`config.mk`:
```
export PLATFORM = ihp-sg13g2
export DESIGN_NAME = enter_prompt_ctrl_flat
export DESIGN_NICKNAME = d
export VERILOG_FILES = /design/src/rtl/enter_prompt_ctrl_if.sv /design/src/rtl/enter_prompt_ctrl.sv /design/src/flat_wrapper.sv
export SDC_FILE = /design/constraint.sdc
export NUM_CORES = 1
export LEC_CHECK = 0
export ABC_AREA = 1
export BUFFER_PORTS_ARGS = -buffer_cell sg13g2_buf_1
export CAP_MARGIN = 20
export CORE_AREA = 20 20 96 99
export DETAILED_ROUTE_END_ITERATION = 8
export DIE_AREA = 0 0 116 119
export MAX_ROUTING_LAYER = Metal4
export PLACE_DENSITY_LB_ADDON = 0.2
export RECOVER_POWER = 50
export SLEW_MARGIN = 20
export SYNTH_ARGS = -nofsm -noshare
export SYNTH_HDL_FRONTEND = slang
export SYNTH_SLANG_ARGS = --single-unit
```
`constraint.sdc`:
```
create_clock -name clk -period 1.6 [get_ports clk]
set_input_delay 0.32 -clock clk [delete_from_list [all_inputs] [get_ports clk]]
set_output_delay 0.32 -clock clk [all_outputs]
set_load 0.005 [all_outputs]
```
`src/rtl/enter_prompt_ctrl_if.sv`:
```
// ---------------------------------------------------------------------------
// enter_prompt_ctrl_if
// Signal bundle between the title-screen prompt sequencer and its neighbours
// (VGA raster counter, keyboard decoder, game logic, prompt bitmap drawer).
//
//   pixelX, pixelY   11  current raster column / row
//   startOfFrame      1  one-cycle pulse on the first pixel of each frame
//   enterKey          1  Enter key level, synchronous to clk
//   gameOver          1  one-cycle pulse from game logic
//   InsideRectangle   1  pixel lies in the prompt box and the prompt is shown
//   offsetX, offsetY 11  pixel position relative to the prompt's top-left
//   startGame         1  one-cycle pulse when play begins
//   titleActive       1  high whenever the game is not being played
//
// Modports:
//   master - the environment side: drives raster/key/game inputs
//   slave  - the sequencer side: drives prompt geometry and game control
// ---------------------------------------------------------------------------
interface enter_prompt_ctrl_if;
   logic [10:0] pixelX;
   logic [10:0] pixelY;
   logic        startOfFrame;
   logic        enterKey;
   logic        gameOver;
   logic        InsideRectangle;
   logic [10:0] offsetX;
   logic [10:0] offsetY;
   logic        startGame;
   logic        titleActive;

   modport master (
      output pixelX, pixelY, startOfFrame, enterKey, gameOver,
      input  InsideRectangle, offsetX, offsetY, startGame, titleActive
   );

   modport slave (
      input  pixelX, pixelY, startOfFrame, enterKey, gameOver,
      output InsideRectangle, offsetX, offsetY, startGame, titleActive
   );
endinterface

```
`src/rtl/enter_prompt_ctrl.sv`:
```
// ---------------------------------------------------------------------------
// enter_prompt_ctrl
// Title-screen sequencer for the "ENTER" prompt bitmap (51x15 sprite).
//   - Maps the raster position onto the prompt box and reports the offset
//     inside it, so the bitmap drawer can fetch the right texel.
//   - Blinks the prompt and debounces the Enter key, both counted in frames.
//   - Emits a one-cycle startGame pulse, hides the prompt during play and
//     re-arms the title screen when the game reports gameOver.
//
// Ports:
//   clk    in  system / pixel clock
//   reset  in  asynchronous, active-high reset
//   bus    slave side of enter_prompt_ctrl_if:
//            in : pixelX, pixelY, startOfFrame, enterKey, gameOver
//            out: InsideRectangle, offsetX, offsetY, startGame, titleActive
//
// All outputs are registered. The geometry outputs describe the pixel that
// was presented one clock earlier; the drawer adds one more stage, and the
// raster mux compensates for the total of two.
//
// State flow:
//   WAIT_RELEASE : key must be seen released on DEBOUNCE_FRAMES consecutive
//                  frames, so a key held through gameOver cannot restart play.
//   TITLE        : key must be seen pressed on DEBOUNCE_FRAMES consecutive
//                  frames.
//   CONFIRM      : prompt shown solid for CONFIRM_FRAMES frames, key ignored.
//   PLAY         : prompt hidden until gameOver.
// ---------------------------------------------------------------------------
module enter_prompt_ctrl #(
   parameter int unsigned TOP_LEFT_X      = 294,
   parameter int unsigned TOP_LEFT_Y      = 300,
   parameter int unsigned OBJECT_WIDTH_X  = 51,
   parameter int unsigned OBJECT_HEIGHT_Y = 15,
   parameter int unsigned BLINK_FRAMES    = 30,
   parameter int unsigned DEBOUNCE_FRAMES = 4,
   parameter int unsigned CONFIRM_FRAMES  = 60
) (
   input  logic                clk,
   input  logic                reset,
   enter_prompt_ctrl_if.slave  bus
);

   // ------------------------------------------------------------------------
   // Constants
   // ------------------------------------------------------------------------
   localparam int BLINK_W = $clog2(BLINK_FRAMES + 1);
   localparam int DEB_W   = $clog2(DEBOUNCE_FRAMES + 1);
   localparam int CONF_W  = $clog2(CONFIRM_FRAMES + 1);

   // Box bounds are compared at 12 bits so that TOP_LEFT + SIZE never wraps.
   localparam logic [11:0] X_LO = 12'(TOP_LEFT_X);
   localparam logic [11:0] X_HI = 12'(TOP_LEFT_X + OBJECT_WIDTH_X);
   localparam logic [11:0] Y_LO = 12'(TOP_LEFT_Y);
   localparam logic [11:0] Y_HI = 12'(TOP_LEFT_Y + OBJECT_HEIGHT_Y);
   localparam logic [10:0] X_ORG = 11'(TOP_LEFT_X);
   localparam logic [10:0] Y_ORG = 11'(TOP_LEFT_Y);

   localparam logic [BLINK_W-1:0] BLINK_LAST = BLINK_W'(BLINK_FRAMES - 1);
   localparam logic [DEB_W-1:0]   DEB_DONE   = DEB_W'(DEBOUNCE_FRAMES);
   localparam logic [CONF_W-1:0]  CONF_LAST  = CONF_W'(CONFIRM_FRAMES - 1);

   typedef enum logic [1:0] {
      WAIT_RELEASE = 2'd0,
      TITLE        = 2'd1,
      CONFIRM      = 2'd2,
      PLAY         = 2'd3
   } state_t;

   // ------------------------------------------------------------------------
   // State
   // ------------------------------------------------------------------------
   state_t               state;
   logic                 blink_phase;
   logic [BLINK_W-1:0]   blink_cnt;
   logic [DEB_W-1:0]     deb_cnt;
   logic [CONF_W-1:0]    conf_cnt;

   // ------------------------------------------------------------------------
   // Combinational helpers
   // ------------------------------------------------------------------------
   logic [11:0]          px_ext;
   logic [11:0]          py_ext;
   logic                 in_box;
   logic                 visible;
   logic                 shown;
   logic [DEB_W-1:0]     deb_inc;

   assign px_ext = {1'b0, bus.pixelX};
   assign py_ext = {1'b0, bus.pixelY};

   // NOTE: every variable written in always_comb gets a value on every path
   // (here via the defaults at the top); a missed path would infer a latch.
   always_comb begin
      in_box  = 1'b0;
      visible = 1'b0;
      deb_inc = deb_cnt;

      in_box = (px_ext >= X_LO) && (px_ext < X_HI) &&
               (py_ext >= Y_LO) && (py_ext < Y_HI);

      unique case (state)
         WAIT_RELEASE,
         TITLE:   visible = blink_phase;
         CONFIRM: visible = 1'b1;
         PLAY:    visible = 1'b0;
      endcase

      // Saturating step of the debounce run length.
      if (deb_cnt != DEB_DONE) begin
         deb_inc = deb_cnt + 1'b1;
      end
   end

   assign shown = in_box && visible;

   // ------------------------------------------------------------------------
   // Sequencer, counters and registered outputs
   // ------------------------------------------------------------------------
   // NOTE: sequential state uses non-blocking assignments only, so every
   // right-hand side below reads the value from before this clock edge, and
   // a later assignment to the same register in this block overrides an
   // earlier default (used for startGame).
   always_ff @(posedge clk or posedge reset) begin
      if (reset) begin
         state               <= WAIT_RELEASE;
         blink_phase         <= 1'b1;
         blink_cnt           <= '0;
         deb_cnt             <= '0;
         conf_cnt            <= '0;
         bus.InsideRectangle <= 1'b0;
         bus.offsetX         <= '0;
         bus.offsetY         <= '0;
         bus.startGame       <= 1'b0;
         bus.titleActive     <= 1'b1;
      end else begin
         // Geometry pipeline: describes the pixel presented this cycle,
         // using the visibility in force before any state change.
         bus.InsideRectangle <= shown;
         bus.offsetX         <= shown ? (bus.pixelX - X_ORG) : '0;
         bus.offsetY         <= shown ? (bus.pixelY - Y_ORG) : '0;

         // Pulse output; only the CONFIRM -> PLAY step raises it.
         bus.startGame <= 1'b0;

         if ((state == PLAY) && bus.gameOver) begin
            // gameOver takes priority over a coincident startOfFrame; the
            // title screen restarts exactly as it does out of reset.
            state           <= WAIT_RELEASE;
            deb_cnt         <= '0;
            blink_phase     <= 1'b1;
            blink_cnt       <= '0;
            bus.titleActive <= 1'b1;
         end else if (bus.startOfFrame) begin
            // Blink runs in every state; it only matters while visible
            // follows blink_phase, but keeping it free-running keeps the
            // cadence independent of key activity.
            if (blink_cnt == BLINK_LAST) begin
               blink_cnt   <= '0;
               blink_phase <= ~blink_phase;
            end else begin
               blink_cnt <= blink_cnt + 1'b1;
            end

            unique case (state)
               WAIT_RELEASE: begin
                  if (bus.enterKey) begin
                     deb_cnt <= '0;
                  end else if (deb_inc == DEB_DONE) begin
                     state   <= TITLE;
                     deb_cnt <= '0;
                  end else begin
                     deb_cnt <= deb_inc;
                  end
               end

               TITLE: begin
                  if (!bus.enterKey) begin
                     deb_cnt <= '0;
                  end else if (deb_inc == DEB_DONE) begin
                     state    <= CONFIRM;
                     deb_cnt  <= '0;
                     conf_cnt <= '0;
                  end else begin
                     deb_cnt <= deb_inc;
                  end
               end

               CONFIRM: begin
                  // Compare before incrementing: CONFIRM_FRAMES frames are
                  // spent here, the last one moving to PLAY.
                  if (conf_cnt == CONF_LAST) begin
                     state           <= PLAY;
                     bus.startGame   <= 1'b1;
                     bus.titleActive <= 1'b0;
                  end else begin
                     conf_cnt <= conf_cnt + 1'b1;
                  end
               end

               PLAY: ;
            endcase
         end
      end
   end

endmodule
```
`src/flat_wrapper.sv`:
```
// flat-port wrapper written by rule: the top's interface ports become plain ports
module enter_prompt_ctrl_flat 
#(
   parameter int unsigned TOP_LEFT_X      = 294,
   parameter int unsigned TOP_LEFT_Y      = 300,
   parameter int unsigned OBJECT_WIDTH_X  = 51,
   parameter int unsigned OBJECT_HEIGHT_Y = 15,
   parameter int unsigned BLINK_FRAMES    = 30,
   parameter int unsigned DEBOUNCE_FRAMES = 4,
   parameter int unsigned CONFIRM_FRAMES  = 60
)
  (clk, reset, bus_pixelX, bus_pixelY, bus_startOfFrame, bus_enterKey, bus_gameOver, bus_InsideRectangle, bus_offsetX, bus_offsetY, bus_startGame, bus_titleActive);
  enter_prompt_ctrl_if bus_i ();
  input  logic clk;
  input  logic reset;
  input wire logic [$bits(bus_i.pixelX)-1:0] bus_pixelX;
  input wire logic [$bits(bus_i.pixelY)-1:0] bus_pixelY;
  input wire logic [$bits(bus_i.startOfFrame)-1:0] bus_startOfFrame;
  input wire logic [$bits(bus_i.enterKey)-1:0] bus_enterKey;
  input wire logic [$bits(bus_i.gameOver)-1:0] bus_gameOver;
  output wire logic [$bits(bus_i.InsideRectangle)-1:0] bus_InsideRectangle;
  output wire logic [$bits(bus_i.offsetX)-1:0] bus_offsetX;
  output wire logic [$bits(bus_i.offsetY)-1:0] bus_offsetY;
  output wire logic [$bits(bus_i.startGame)-1:0] bus_startGame;
  output wire logic [$bits(bus_i.titleActive)-1:0] bus_titleActive;
  assign bus_i.pixelX = bus_pixelX;
  assign bus_i.pixelY = bus_pixelY;
  assign bus_i.startOfFrame = bus_startOfFrame;
  assign bus_i.enterKey = bus_enterKey;
  assign bus_i.gameOver = bus_gameOver;
  assign bus_InsideRectangle = bus_i.InsideRectangle;
  assign bus_offsetX = bus_i.offsetX;
  assign bus_offsetY = bus_i.offsetY;
  assign bus_startGame = bus_i.startGame;
  assign bus_titleActive = bus_i.titleActive;
  enter_prompt_ctrl #(.TOP_LEFT_X(TOP_LEFT_X), .TOP_LEFT_Y(TOP_LEFT_Y), .OBJECT_WIDTH_X(OBJECT_WIDTH_X), .OBJECT_HEIGHT_Y(OBJECT_HEIGHT_Y), .BLINK_FRAMES(BLINK_FRAMES), .DEBOUNCE_FRAMES(DEBOUNCE_FRAMES), .CONFIRM_FRAMES(CONFIRM_FRAMES)) u_core (.clk(clk), .reset(reset), .bus(bus_i));
endmodule
```
After elaboration in Yosys (flattened, before gate mapping)
Index checks and enable logic that the tools add are counted.

Flip-flop bits (word level): 42. Bits of input ports: 27. Output and inout bits: 25. Word-level logic and storage cells: 91.

Add/subtract/negate cells: 5. Magnitude comparators: 4. Eq/ne operators: 15. Mux-type cells: 36. Bitwise operators: 2. Reduce and logical (&&, ||, !) cells: 19.

Operators with widths (number): >= comparator 11 x 9 -> 1 bit, second input constant (2); less-than comparator 11 x 9 -> 1 bit, second input constant (2); 2-to-1 mux 11 bit (2); subtractor 11 x 9 -> 11 bit, second input constant (2); 2-to-1 mux 3 bit (6); 2-to-1 mux 6 bit (3); 2-to-1 mux 5 bit (3); 2-to-1 mux 2 bit (7); one-hot mux 6 bit (2 select lines) (1); 2-to-1 mux 1 bit (11); nonzero test 2 bit (5); != test 3 x 1 -> 1 bit, second input constant (3); AND reduction 7 bit (1); adder 6 x 1 -> 6 bit, second input constant (1); == test 6 bit, second input constant (1); != test 3 x 2 -> 1 bit, second input constant (2); one-hot mux 2 bit (3 select lines) (1); one-hot mux 3 bit (2 select lines) (1); AND reduction 6 bit (1); adder 5 x 1 -> 5 bit, second input constant (1); == test 5 bit, second input constant (1); logical AND 1 bit (5); == test 2 bit, second input constant (2); != test 2 bit, second input constant (2); other kinds (13) (15).

Longest topological paths before layout
Gate-level depths: netlist (run 1).

Depth after elaboration: 8. Mapped depth: 9. Depth with buffers taken out: 9.

Worst setup path before layout (run 1)
OpenSTA, ideal clock, no wires.

Kind: input -> register. Start point: input bus_pixelY[10]. End point: register, netlist name u_core.bus.offsetX[0]. Library setup time: 0.119 ns. Arrival time: 0.846 ns. Data required time: 1.481 ns. Path slack: 0.634 ns. Cell stages on the path: 8. Path buffers: 1. Cell sequence: inv_1 > nand2_1 > nor3_1 > nand3_1 > nor2_1 > nand3_1 > buf_4 > nor2_2.

Cells in the longest elaborated chain, start to end: 5. Elaborated cells on any way between the ends: 6. Those cells by class: order compare: 2; mux: 1; reduce/logical: 3.

Ends and longest elaborated chain: start: declaration (line flat_wrapper.sv:17) `input wire logic [$bits(bus_i.pixelY)-1:0] bus_pixelY;`; >= comparator 11 x 9 -> 1 bit (line enter_prompt_ctrl.sv:99) `(py_ext >= Y_LO) && (py_ext < Y_HI);`; logical AND 1 bit (line enter_prompt_ctrl.sv:98) `in_box = (px_ext >= X_LO) && (px_ext < X_HI) &&`; logical AND 1 bit * (line enter_prompt_ctrl.sv:99); logical AND 1 bit * (line enter_prompt_ctrl.sv:114) `assign shown = in_box && visible;`; 2-to-1 mux 11 bit * (line enter_prompt_ctrl.sv:139) `bus.offsetX <= shown ? (bus.pixelX - X_ORG) : '0;`.

Every way passes the cells marked *; elsewhere a longest branch is shown, timed or not. A chain may end at the register's enable or synchronous reset.

Final worst setup path (run 1)
Start point: register u_core.state[1]. End point: register u_core.state[0].

Cells in the longest elaborated chain, start to end: 4. Elaborated cells on any way between the ends: 16. Those cells by class: eq/ne: 8; mux: 3; reduce/logical: 5.

Ends and longest elaborated chain: start: declaration (line enter_prompt_ctrl.sv:72) `state_t state;`; start signal: assignment (line enter_prompt_ctrl.sv:125) `state <= WAIT_RELEASE;`; start signal: assignment (line enter_prompt_ctrl.sv:148) `state <= WAIT_RELEASE;`; start signal: assignment (line enter_prompt_ctrl.sv:169) `state <= TITLE;`; == test 2 bit (tied with other cells) (line enter_prompt_ctrl.sv:145) `if ((state == PLAY) && bus.gameOver) begin`; logical AND 1 bit / one-hot mux 2 bit (3 select lines) (equally long branches) (line enter_prompt_ctrl.sv:145, enter_prompt_ctrl.sv:164); != test 3 x 1 -> 1 bit (no line) (tied with other cells); AND reduction 7 bit (no line) / 2-to-1 mux 2 bit (equally long branches).

Several ways; a longest one is shown, not always the timed one. The select of a mux whose other input is x is not followed.

==> run_results.csv, run 1 <==
group,metric,value,unit
outcome,outcome,"complete, no violations",
worst_setup_path,worstPathRequired,1.70,ns
logic_synthesis,yosys_warnings,1,
final_layout,area_delta_synth_final,13.99,%
logic_synthesis,synth_xor_area_share,2.352,%
logic_synthesis,synth.distinct_cells,24,
clock_tree,root_buffer,"buf_4",
worst_setup_path,worst-setup-path-type,"reg -> reg",
detailed_routing,drc,0,
worst_setup_path,cp.arrival,1.24,ns
floorplan,start_util,53.83,%
clock_tree,clock-sinks,30,
clock_tree,cts_buffer_depth,2,
min_path,holdPathStages,2,
logic_synthesis,ys_seq_area_share,47.62,%
logic_synthesis,synthCells,220,
power,ir_worst_vdd,7736,uV
logic_synthesis,synth_mux_area_share,0,%
floorplan,core_area,5734,sq um
sta,setup_viol,0,
worst_setup_path,crit_path_start_kind,"flop",
logic_synthesis,synthSimpleGateAreaFrac,34.74,%
worst_setup_path,rr_worst_depth,7,
worst_setup_path,startpoint,"u_core.state[1]$_DFFE_PP0P_",
worst_setup_path,r2r-start,"u_core.state[1]$_DFFE_PP0P_",
clock_tree,cts_post_setup_buffers_inserted,0,
detailed_routing,wl,5.094,mm
power,power_density,619.9,nW/um^2
min_path,min_path_type,"in -> reg",
sta,setup_tns,0,ns
sta,fin_crit,1.140,ns
logic_synthesis,synth_seq_cells,30,
final_layout,nNetsFinal,300,
detailed_routing,drt-metal2-wl,2.726,mm
sta,fanout_violations,0,
sta,drv_slew,0,
placed_design,hpwl,4.235,mm
final_layout,fin_area,3518,sq um
min_path,worstHoldStart,"bus_pixelY[0]",
placed_design,placed_area,3377,sq um
clock_tree,cts_tree,"built",
floorplan,die_h,119,um
global_routing,grt_usage,7.647,%
logic_synthesis,syn_avg_cell_area,14.03,sq um
detailed_routing,detail-route-antenna-nets,0,
global_routing,grt_pass1_wl,8.222,mm
floorplan,rows,20,
detailed_routing,dr_wl_metal4,69,um
clock_tree,insertion_delay,0.22,ns
worst_setup_path,end_kind,"flop",
global_routing,grt.overflow.total,0,
detailed_routing,routed-wl-metal3,2.298,mm
sta,relSlewSlack,89.60,%
placed_design,port_buffers,39,
power,total_power,0.002181,W
worst_setup_path,reg2reg_slack,0.46,ns
sta,hold_viol,0,
detailed_routing,detail_route.wl_per_cell,18.66,um
clock_tree,numCtsBuffers,9,
global_routing,grt_pass1_vias,1444,
floorplan,die-area,13800,sq um
sta,finalCritPeriodShare,71.23,%
floorplan,ios,52,
detailed_routing,top_layer,"Metal4",
detailed_routing,drtIter0Drc,68,
power,total_leakage_power,153.7,nW
clock_tree,clkTransAtPathRegs,0.04,ns
detailed_routing,dr.pass1.iters,4,
global_routing,grt_max_degree,9,
logic_synthesis,syn_area,3086,sq um
sta,grt_setup_unrepaired,"false",
logic_synthesis,synth_comb_area_leader,"simple AND/OR/NAND/NOR gates",
sta,fmax,877.5,MHz
worst_setup_path,cp_max_fo,7,
final_layout,diodes,0,
logic_synthesis,synth_ff_type,"dfrbpq_1",
final_layout,layout-drive-gt1-share,13.19,%
sta,clock_skew,0.005110,ns
detailed_routing,avgViaCountPerCell,5.007,
detailed_routing,dr_total_vias,1367,
flow_run,maxCapViolations,0,
placed_design,globalplace.congestion,0.7120,
floorplan,die_w,116,um
final_layout,fillCellCount,307,
placed_design,dpl_worst_slack,0.3963,ns
clock_tree,cts_resized,0,
clock_tree,hold_buffers,0,
logic_synthesis,synth_compound_area_share,6.584,%
floorplan,num_tap_cells,0,
clock_tree,htree_num_levels,3,
sta,setup_ws,0.4604,ns
global_routing,antenna_found_initial,0,
sta,worst_pin_slew,0.2608,ns
## final cells by class
type / instances / area [sq um] / share of cell area [%]
tie cells: 12 / 87.09 / 2.476
flip-flops and latches: 30 / 1470 / 41.77
clock inverters: 2 / 10.89 / 0.3094
repair buffers: 45 / 326.6 / 9.283
clock buffers: 9 / 130.6 / 3.713
inverters: 25 / 145.2 / 4.126
multi-input cells: 150 / 1348 / 38.32
## report_power, final
group | switching (W) | internal [W] | total (W)
Sequential | 0.0000903 | 0.00121 | 0.00130
Combinational | 0.000319 | 0.000182 | 0.000501
Clock | 0.000169 | 0.000209 | 0.000378
## worst paths after layout
kind	endpoint
hold / removal	u_core.bus.offsetY[0]$_DFF_PP0_
min in group asynchronous	u_core.blink_cnt[4]$_DFFE_PP0P_
max in group asynchronous	u_core.conf_cnt[3]$_DFFE_PP0P_
setup / recovery	u_core.state[0]$_DFFE_PP0P_
hold reg to reg	u_core.blink_phase$_DFFE_PP1P_
setup reg to reg	u_core.state[0]$_DFFE_PP0P_
## through the flow
step / cells / util (%) / hold slack [ns]
after floorplan: 231 / - / 0.2691
after global placement: 262 / 58.89 / 0.2827
after detailed placement: 262 / 58.89 / 0.2989
after CTS: 273 / 61.36 / 0.2549
after global routing: 273 / 61.36 / 0.2434
final: 273 / 61.36 / 0.2643
## critical path, stage by stage (launching register included)
cell and delay [ns]:
dfrbpq_1 0.27, nand3_1 0.28, nand2_1 0.09, nand2b_1 0.11
nor2_2 0.09, nand3_1 0.08, nand2_1 0.05, nand2_1 0.04
## routing by layer
metal	vias to the layer above	GRT usage, %
Metal1	799	-
Metal4	0	0
Metal5	-	-
Metal2	558	13.82
Metal3	10	8.709
## layout by cell type (no fill, tap or decap), types with 2 or more instances in the layout
cell type,n
dfrbpq_1,30
xnor2_1,5
nor3_1,9
nand4_1,2
a21oi_1,13
buf_1,45
nand2b_1,6
nand2_2,5
buf_4,9
nor3_2,2
inv_1,24
nor2b_2,3
nand3_1,11
tielo,12
nand3b_1,2
inv_2,2
nor2b_1,4
nand2_1,41
o21ai_1,8
nor2_2,13
nor2_1,24
## flip-flops by register name, indices dropped and copies added (netlist names)
register	cells
u_core.bus.offsetX	6
u_core.conf_cnt	6
u_core.blink_cnt	5
u_core.bus.offsetY	4
u_core.deb_cnt	3
u_core.state	2
u_core.blink_phase	1
u_core.bus.InsideRectangle	1
u_core.bus.startGame	1
u_core.bus.titleActive	1
## cells by family after synthesis
| kind of cell | count (synthesis) |
|---|---|
| DFF | 30 |
| other | 1 |
| and+or+nand+nor | 123 |
| AOI/OAI and AO/OA | 22 |
| xor gates and xnor gates | 5 |
| buffers and inverters | 39 |
## cell usage after synthesis (2+ instances only)
cell type  instances  area share (%)
nor2b_2            3             1.2
nand3b_1           2            0.82
o21ai_1            8             2.4
nor3_2             2             1.1
nor2b_1            4             1.2
nand2_1           41             9.6
nor2_2            13             4.6
nor3_1             9             2.6
dfrbpq_1          30              48
nand2_2            5             1.8
buf_1             12             2.8
nor2_1            24             5.6
a21oi_1           13             3.8
nand2b_1           6             1.8
xnor2_1            5             2.4
inv_2              2            0.47
nand4_1            2            0.71
nand3_1           11             3.2
buf_4              2            0.94
inv_1             22             3.9
Power figures use the tool's default switching activity.
==> inputs of run 2 (changes only) <==
Settings changed: CORE_AREA 20 20 96 99 to 20 20 103 106, DIE_AREA 0 0 116 119 to 0 0 123 126.
Clock period 1.6 ns to 0.9 ns, I/O delays scaled along.
==> run_results.csv, run 2 (same netlist as run 1, synthesis figures left out) <==
group,metric,value,unit
outcome,outcome,"finished with violations",
outcome,violations,"negative setup slack",
floorplan,die-area,15500,sq um
detailed_routing,drc,0,
final_layout,layout_common_cells,"97 x buf_1, 33 x nand2_1, 24 x dfrbpq_1",
detailed_routing,dr_total_vias,1586,
worst_setup_path,cp_common_cell,"a21oi_1",
sta,fmax,1045,MHz
worst_setup_path,crit_path_start_kind,"flop",
global_routing,grt_pass1_vias,1716,
worst_setup_path,critPathSlowestCell,"dfrbpq_2",
final_layout,final_common_cell,"buf_1",
sta,drv_slew,0,
clock_tree,clock-sinks,30,
sta,clock_skew,0.005680,ns
power,combPwrFrac,31.0,%
placed_design,hpwl,4.661,mm
sta,timing.hold.ws,0.1337,ns
sta,fin_crit,0.9573,ns
power,switching_power,0.001222,W
sta,grt_setup_unrepaired,"true",
sta,fanout_violations,0,
clock_tree,numCtsBuffers,9,
floorplan,core_area,6866,sq um
clock_tree,root_buffer,"buf_4",
final_layout,layout-drive-gt1-share,21.75,%
global_routing,busiest_layer,"Metal2",
power,clockPowerShare,16.0,%
placed_design,port_buffers,39,
clock_tree,cts_tree,"built",
global_routing,grt_pass1_wl,9.381,mm
final_layout,nNetsFinal,358,
worst_setup_path,cp_cell_sequence,"nand3_1 -> buf_2 -> nand2_2 -> inv_2 -> nor3_2 -> a21oi_1 -> a21oi_1",
flow_run,maxCapViolations,0,
clock_tree,insertion_delay,0.22,ns
detailed_routing,drtIter0Drc,45,
final_layout,diodes,0,
worst_setup_path,worst-setup-path-type,"reg -> reg",
clock_tree,cts_buffer_depth,2,
global_routing,antenna_found_initial,0,
final_layout,area_delta_synth_final,31.75,%
worst_setup_path,max_stage_delay,0.22,ns
final_layout,top_regs,"u_core.bus.offsetX x6, u_core.conf_cnt x6, u_core.blink_cnt x5",
floorplan,die_w,123,um
floorplan,ios,52,
power,pwr-share-seq,53.0,%
floorplan,start_util,44.95,%
floorplan,num_tap_cells,0,
power,p_int,0.003100,W
global_routing,grt.overflow.total,0,
sta,setup_tns,-0.5050,ns
worst_setup_path,cp.arrival,1.05,ns
sta,finalCritPeriodShare,106.4,%
detailed_routing,dr.pass1.iters,4,
power,ir_worst_vdd,9310,uV
sta,setup_viol,22,
worst_setup_path,cp_max_fo,5,
final_layout,fin_util,59.22,%
detailed_routing,detail_route.wl_per_cell,17.84,um
global_routing,grt_usage,7.712,%
power,swShare,28.27,%
floorplan,die_h,126,um
global_routing,grt_util_metal2,13.86,%
global_routing,use_metal4,0.2790,%
sta,setup_ws,-0.05729,ns
global_routing,metal3_usage,8.651,%
detailed_routing,detail-route-antenna-nets,0,
power,power_density,1063,nW/um^2
worst_setup_path,worstPathRequired,1.00,ns
sta,relSlewSlack,90.22,%
worst_setup_path,reg2reg_slack,-0.06,ns
global_routing,grt_max_degree,9,
power,total_leakage_power,188.8,nW
detailed_routing,avgViaCountPerCell,4.792,
clock_tree,htree_num_levels,3,
sta,worst_pin_slew,0.2452,ns
clock_tree,clkTransAtPathRegs,0.04,ns
placed_design,globalplace.congestion,0.7144,
floorplan,rows,22,
sta,hold_viol,0,
min_path,min_path_type,"in -> reg",
worst_setup_path,end_kind,"flop",
detailed_routing,wl,5.906,mm
[run 2: worst paths after layout]
path                                                    start                                  to  depth (start not counted)
setup reg to reg                  u_core.state[1]$_DFFE_PP0P_     u_core.blink_cnt[3]$_DFFE_PP0P_                          7
hold reg to reg            u_core.bus.titleActive$_DFFE_PP1P_  u_core.bus.titleActive$_DFFE_PP1P_                          2
max in group asynchronous                               reset     u_core.blink_cnt[4]$_DFFE_PP0P_                          3
setup / recovery                  u_core.state[1]$_DFFE_PP0P_     u_core.blink_cnt[3]$_DFFE_PP0P_                          7
hold / removal                                  bus_pixelY[0]     u_core.bus.offsetY[0]$_DFF_PP0_                          2
min in group asynchronous                               reset      u_core.conf_cnt[1]$_DFFE_PP0P_                          2
[run 2: metal layers]
layer / wire length (um) / share of wire [%]
Metal5: 0 / 0
Metal4: 129 / 2.2
Metal3: 2575 / 44
Metal2: 3202 / 54
[run 2: repair_timing]
item                       in CTS  in global routing
pin swaps                       8                 12
setup endpoints to repair      27                 30
hold buffers                    0                  0
gates resized for setup        13                 21
setup buffers                   5                  2
hold endpoints to repair        0                  0
[run 2: power groups by stage]
stage,combinational (W),clock (W),sequential (W)
after floorplan,0.000722,0,0.00229
after global placement,0.00115,0,0.00228
after detailed placement,0.00116,0,0.00229
after CTS,0.00122,0.000713,0.00229
after global routing,0.00153,0.000770,0.00231
final,0.00134,0.000690,0.00229
[run 2: worst max-delay path, delay by kind of cell (launching register included)]
| kind | cells | cell delay (ns) |
|---|---|---|
| simple gates | 3 | 0.30 |
| compound gates | 2 | 0.15 |
| buf+inv | 2 | 0.17 |
| flops | 1 | 0.22 |
[run 2: area by class of cell]
type,count,area [sq um]
clock buffer,9,130.6
clock inverter,2,10.89
fill,410,2800
inverter,25,150.6
multi-input combinational,150,1442
sequential,30,1481
tie,12,87.09
timing repair buffer,103,763.9
[run 2: metrics by stage]
step	std cells	power (W)	setup slack [ns]	cell area, sq um
final	331	0.004322	-0.05729	4066
after global routing	331	0.004606	-0.1185	4066
after CTS	330	0.004222	-0.03736	3986
after detailed placement	314	0.003453	-0.08963	3769
after global placement	314	0.003428	-0.06583	3769
after floorplan	231	0.003015	0.01994	3168
==> inputs of run 3 (changes only) <==
Settings changed: ABC_AREA 1 to default, CORE_AREA 20 20 103 106 to 20 20 101 104, DIE_AREA 0 0 123 126 to 0 0 121 124.
==> run_results.csv, run 3 <==
group,metric,value,unit
detailed_routing,wl,5.479,mm
floorplan,die-area,15000,sq um
global_routing,grt_usage,7.377,%
logic_synthesis,synth.distinct_cells,28,
sta,hold_viol,0,
worst_setup_path,r2r-end,"u_core.bus.offsetX[3]$_DFF_PP0_",
clock_tree,numCtsBuffers,9,
final_layout,fillCellCount,351,
min_path,worstHoldStart,"bus_pixelX[4]",
power,total_leakage_power,180.4,nW
sta,setup_ws,-0.06619,ns
worst_setup_path,end_kind,"flop",
clock_tree,cts_buffer_depth,2,
final_layout,fin_cells,281,
logic_synthesis,synth.most_common_cell,"dfrbpq_1",
worst_setup_path,crit_path_start_kind,"flop",
detailed_routing,detail-route-antenna-nets,0,
logic_synthesis,synthSimpleGateAreaFrac,28.41,%
logic_synthesis,ys_seq_area_share,50.69,%
min_path,holdPathStages,3,
logic_synthesis,syn_avg_cell_area,15.67,sq um
min_path,holdPathEnd,"u_core.bus.offsetX[4]$_DFF_PP0_",
global_routing,grt_pass1_wl,8.625,mm
logic_synthesis,netlist.top_cell.by_area,"dfrbpq_1",
logic_synthesis,synth_ff_type,"dfrbpq_1",
logic_synthesis,synth_comb_area_leader,"simple AND/OR/NAND/NOR gates",
clock_tree,clock-sinks,30,
sta,clock_skew,0.005615,ns
logic_synthesis,synth_xor_area_share,3.004,%
logic_synthesis,synth_area_leaders,"dfrbpq_1 51%, nor2_1 4.8%, a21o_1 3.9%, nand2_1 3.8%, o21ai_1 3.8%",
worst_setup_path,critPathSlowestCell,"nor4_2",
sta,fin_crit,0.9662,ns
final_layout,final_common_cell,"buf_1",
detailed_routing,dr.pass1.iters,4,
min_path,min_path_type,"in -> reg",
global_routing,grt.overflow.total,0,
sta,setup_tns,-0.7362,ns
worst_setup_path,r2r-start,"u_core.state[1]$_DFFE_PP0P_",
logic_synthesis,yosys_warnings,1,
floorplan,rows,21,
outcome,violations,"negative setup slack",
worst_setup_path,worst-setup-path-type,"reg -> reg",
logic_synthesis,synth_mux_area_share,0,%
sta,fmax,1035,MHz
placed_design,hpwl,4.287,mm
detailed_routing,dr_total_vias,1400,
floorplan,ios,52,
final_layout,area_delta_synth_final,30.73,%
worst_setup_path,crit_family,"simple AND/OR/NAND/NOR gates",
clock_tree,root_buffer,"buf_4",
sta,drv_slew,0,
worst_setup_path,crit_buf_inv,1,
outcome,outcome,"finished with violations",
floorplan,die_w,121,um
logic_synthesis,syn_area,2899,sq um
global_routing,grt_pass1_vias,1450,
sta,grt_setup_unrepaired,"true",
sta,fanout_violations,0,
placed_design,port_buffers,39,
worst_setup_path,reg2reg_slack,-0.07,ns
floorplan,core_area,6401,sq um
worst_setup_path,cp_max_fo,8,
clock_tree,cts_tree,"built",
worst_setup_path,cp.depth,6,
clock_tree,insertion_delay,0.22,ns
logic_synthesis,synth_compound_area_share,11.57,%
detailed_routing,drt-metal2-wl,2.963,mm
floorplan,num_tap_cells,0,
detailed_routing,drc,0,
clock_tree,clkTransAtPathRegs,0.04,ns
final_layout,nNetsFinal,303,
placed_design,globalplace.congestion,0.6904,
sta,finalCritPeriodShare,107.4,%
detailed_routing,avgViaCountPerCell,4.982,
sta,setup_viol,18,
final_layout,layout_common_cells,"80 x buf_1, 26 x dfrbpq_1, 14 x nor2_1, 14 x nand2_1",
logic_synthesis,synth_top_area_share,50.69,%
floorplan,start_util,45.29,%
power,ir_worst_vdd,11140,uV
logic_synthesis,synthCells,185,
logic_synthesis,synthTopCellsByCount,"30 x dfrbpq_1, 19 x nor2_1, 15 x nand2_1",
final_layout,diodes,0,
placed_design,dp.cells,263,
power,total_power,0.003676,W
worst_setup_path,cp_cell_sequence,"nand2b_1 -> nand3_1 -> nor4_2 -> nand2_2 -> buf_8 -> a21oi_2",
detailed_routing,dr_wl_metal4,86,um
sta,worst_pin_slew,0.2296,ns
logic_synthesis,synth_seq_cells,30,
final_layout,fin_util,59.21,%
final_layout,layout-drive-gt1-share,17.08,%
clock_tree,htree_num_levels,3,
worst_setup_path,worstPathRequired,1.00,ns
detailed_routing,detail_route.wl_per_cell,19.50,um
worst_setup_path,cp.arrival,1.07,ns
clock_tree,hold_buffers,0,
sta,relSlewSlack,90.84,%
worst_setup_path,max_stage_delay,0.21,ns
detailed_routing,drtIter0Drc,30,
power,power_density,969.9,nW/um^2
final_layout,top_regs,"u_core.bus.offsetX x6, u_core.conf_cnt x6, u_core.blink_cnt x5",
global_routing,antenna_found_initial,0,
worst_setup_path,rr_worst_depth,6,
flow_run,maxCapViolations,0,
global_routing,grt_max_degree,9,
floorplan,die_h,124,um
detailed_routing,routed-wl-metal3,2.429,mm
run 3: worst min-delay path: stages:
cell and delay [ns]:
buf_1 0.08, nand2_1 0.05, a21oi_2 0.05
run 3: worst max path at each step:
stage,startpoint,endpoint,slack (ns)
after floorplan,bus_pixelY[8],u_core.bus.offsetX[3]$_DFF_PP0_,-0.03
after global placement,bus_pixelY[8],u_core.bus.offsetX[4]$_DFF_PP0_,-0.12
after detailed placement,bus_pixelY[5],u_core.bus.offsetX[3]$_DFF_PP0_,-0.15
after CTS,u_core.state[1]$_DFFE_PP0P_,u_core.bus.offsetX[3]$_DFF_PP0_,-0.06
after global routing,u_core.state[1]$_DFFE_PP0P_,u_core.bus.offsetX[3]$_DFF_PP0_,-0.15
final,u_core.state[1]$_DFFE_PP0P_,u_core.bus.offsetX[3]$_DFF_PP0_,-0.07
run 3: cell families after synthesis:
family / after synthesis
compound gates: 33
buf+inv: 25
flops: 30
simple gates: 90
xor+xnor: 6
other cells: 1
run 3: metal layers:
metal | vias up | GRT usage [%] | part of all wire [%]
Metal1 | 811 | - | -
Metal2 | 569 | 13.50 | 54
Metal3 | 20 | 8.341 | 44
Metal4 | 0 | 0.03089 | 1.6
Metal5 | - | - | 0
run 3: final cells by class:
class	instances	area (sq um)	area share, %
tie cells	12	87.09	2.298
repair buffers	85	669.5	17.66
clock inverters	2	10.89	0.2872
inverters	9	50.80	1.340
clock buffers	14	166.9	4.404
flip-flops and latches	30	1477	38.97
multi-input cells	129	1328	35.04
run 3: timing repair:
action,in CTS,in global routing
setup buffers,1,1
gates resized for setup,6,15
setup endpoints to repair,19,23
pin swaps,9,7
run 3: power breakdown:
| part | internal, W | switching, W | total, W |
|---|---|---|---|
| combinational | 0.000326 | 0.000339 | 0.000665 |
| sequential | 0.00212 | 0.000122 | 0.00224 |
| clock | 0.000434 | 0.000332 | 0.000766 |
| total | 0.00288 | 0.000793 | 0.00368 |
run 3: through the flow:
| stage | worst slack (ns) | hold WS, ns | cell area, sq um |
|---|---|---|---|
| 3_3_place_gp | -0.1205 | 0.2945 | 3498 |
| 4_1_cts | -0.06250 | 0.1624 | 3703 |
| 5_1_grt | -0.1503 | 0.1584 | 3790 |
| 3_5_place_dp | -0.1533 | 0.3029 | 3498 |
| 6_report | -0.06619 | 0.1676 | 3790 |
| 2_1_floorplan | -0.02534 | 0.2359 | 2987 |
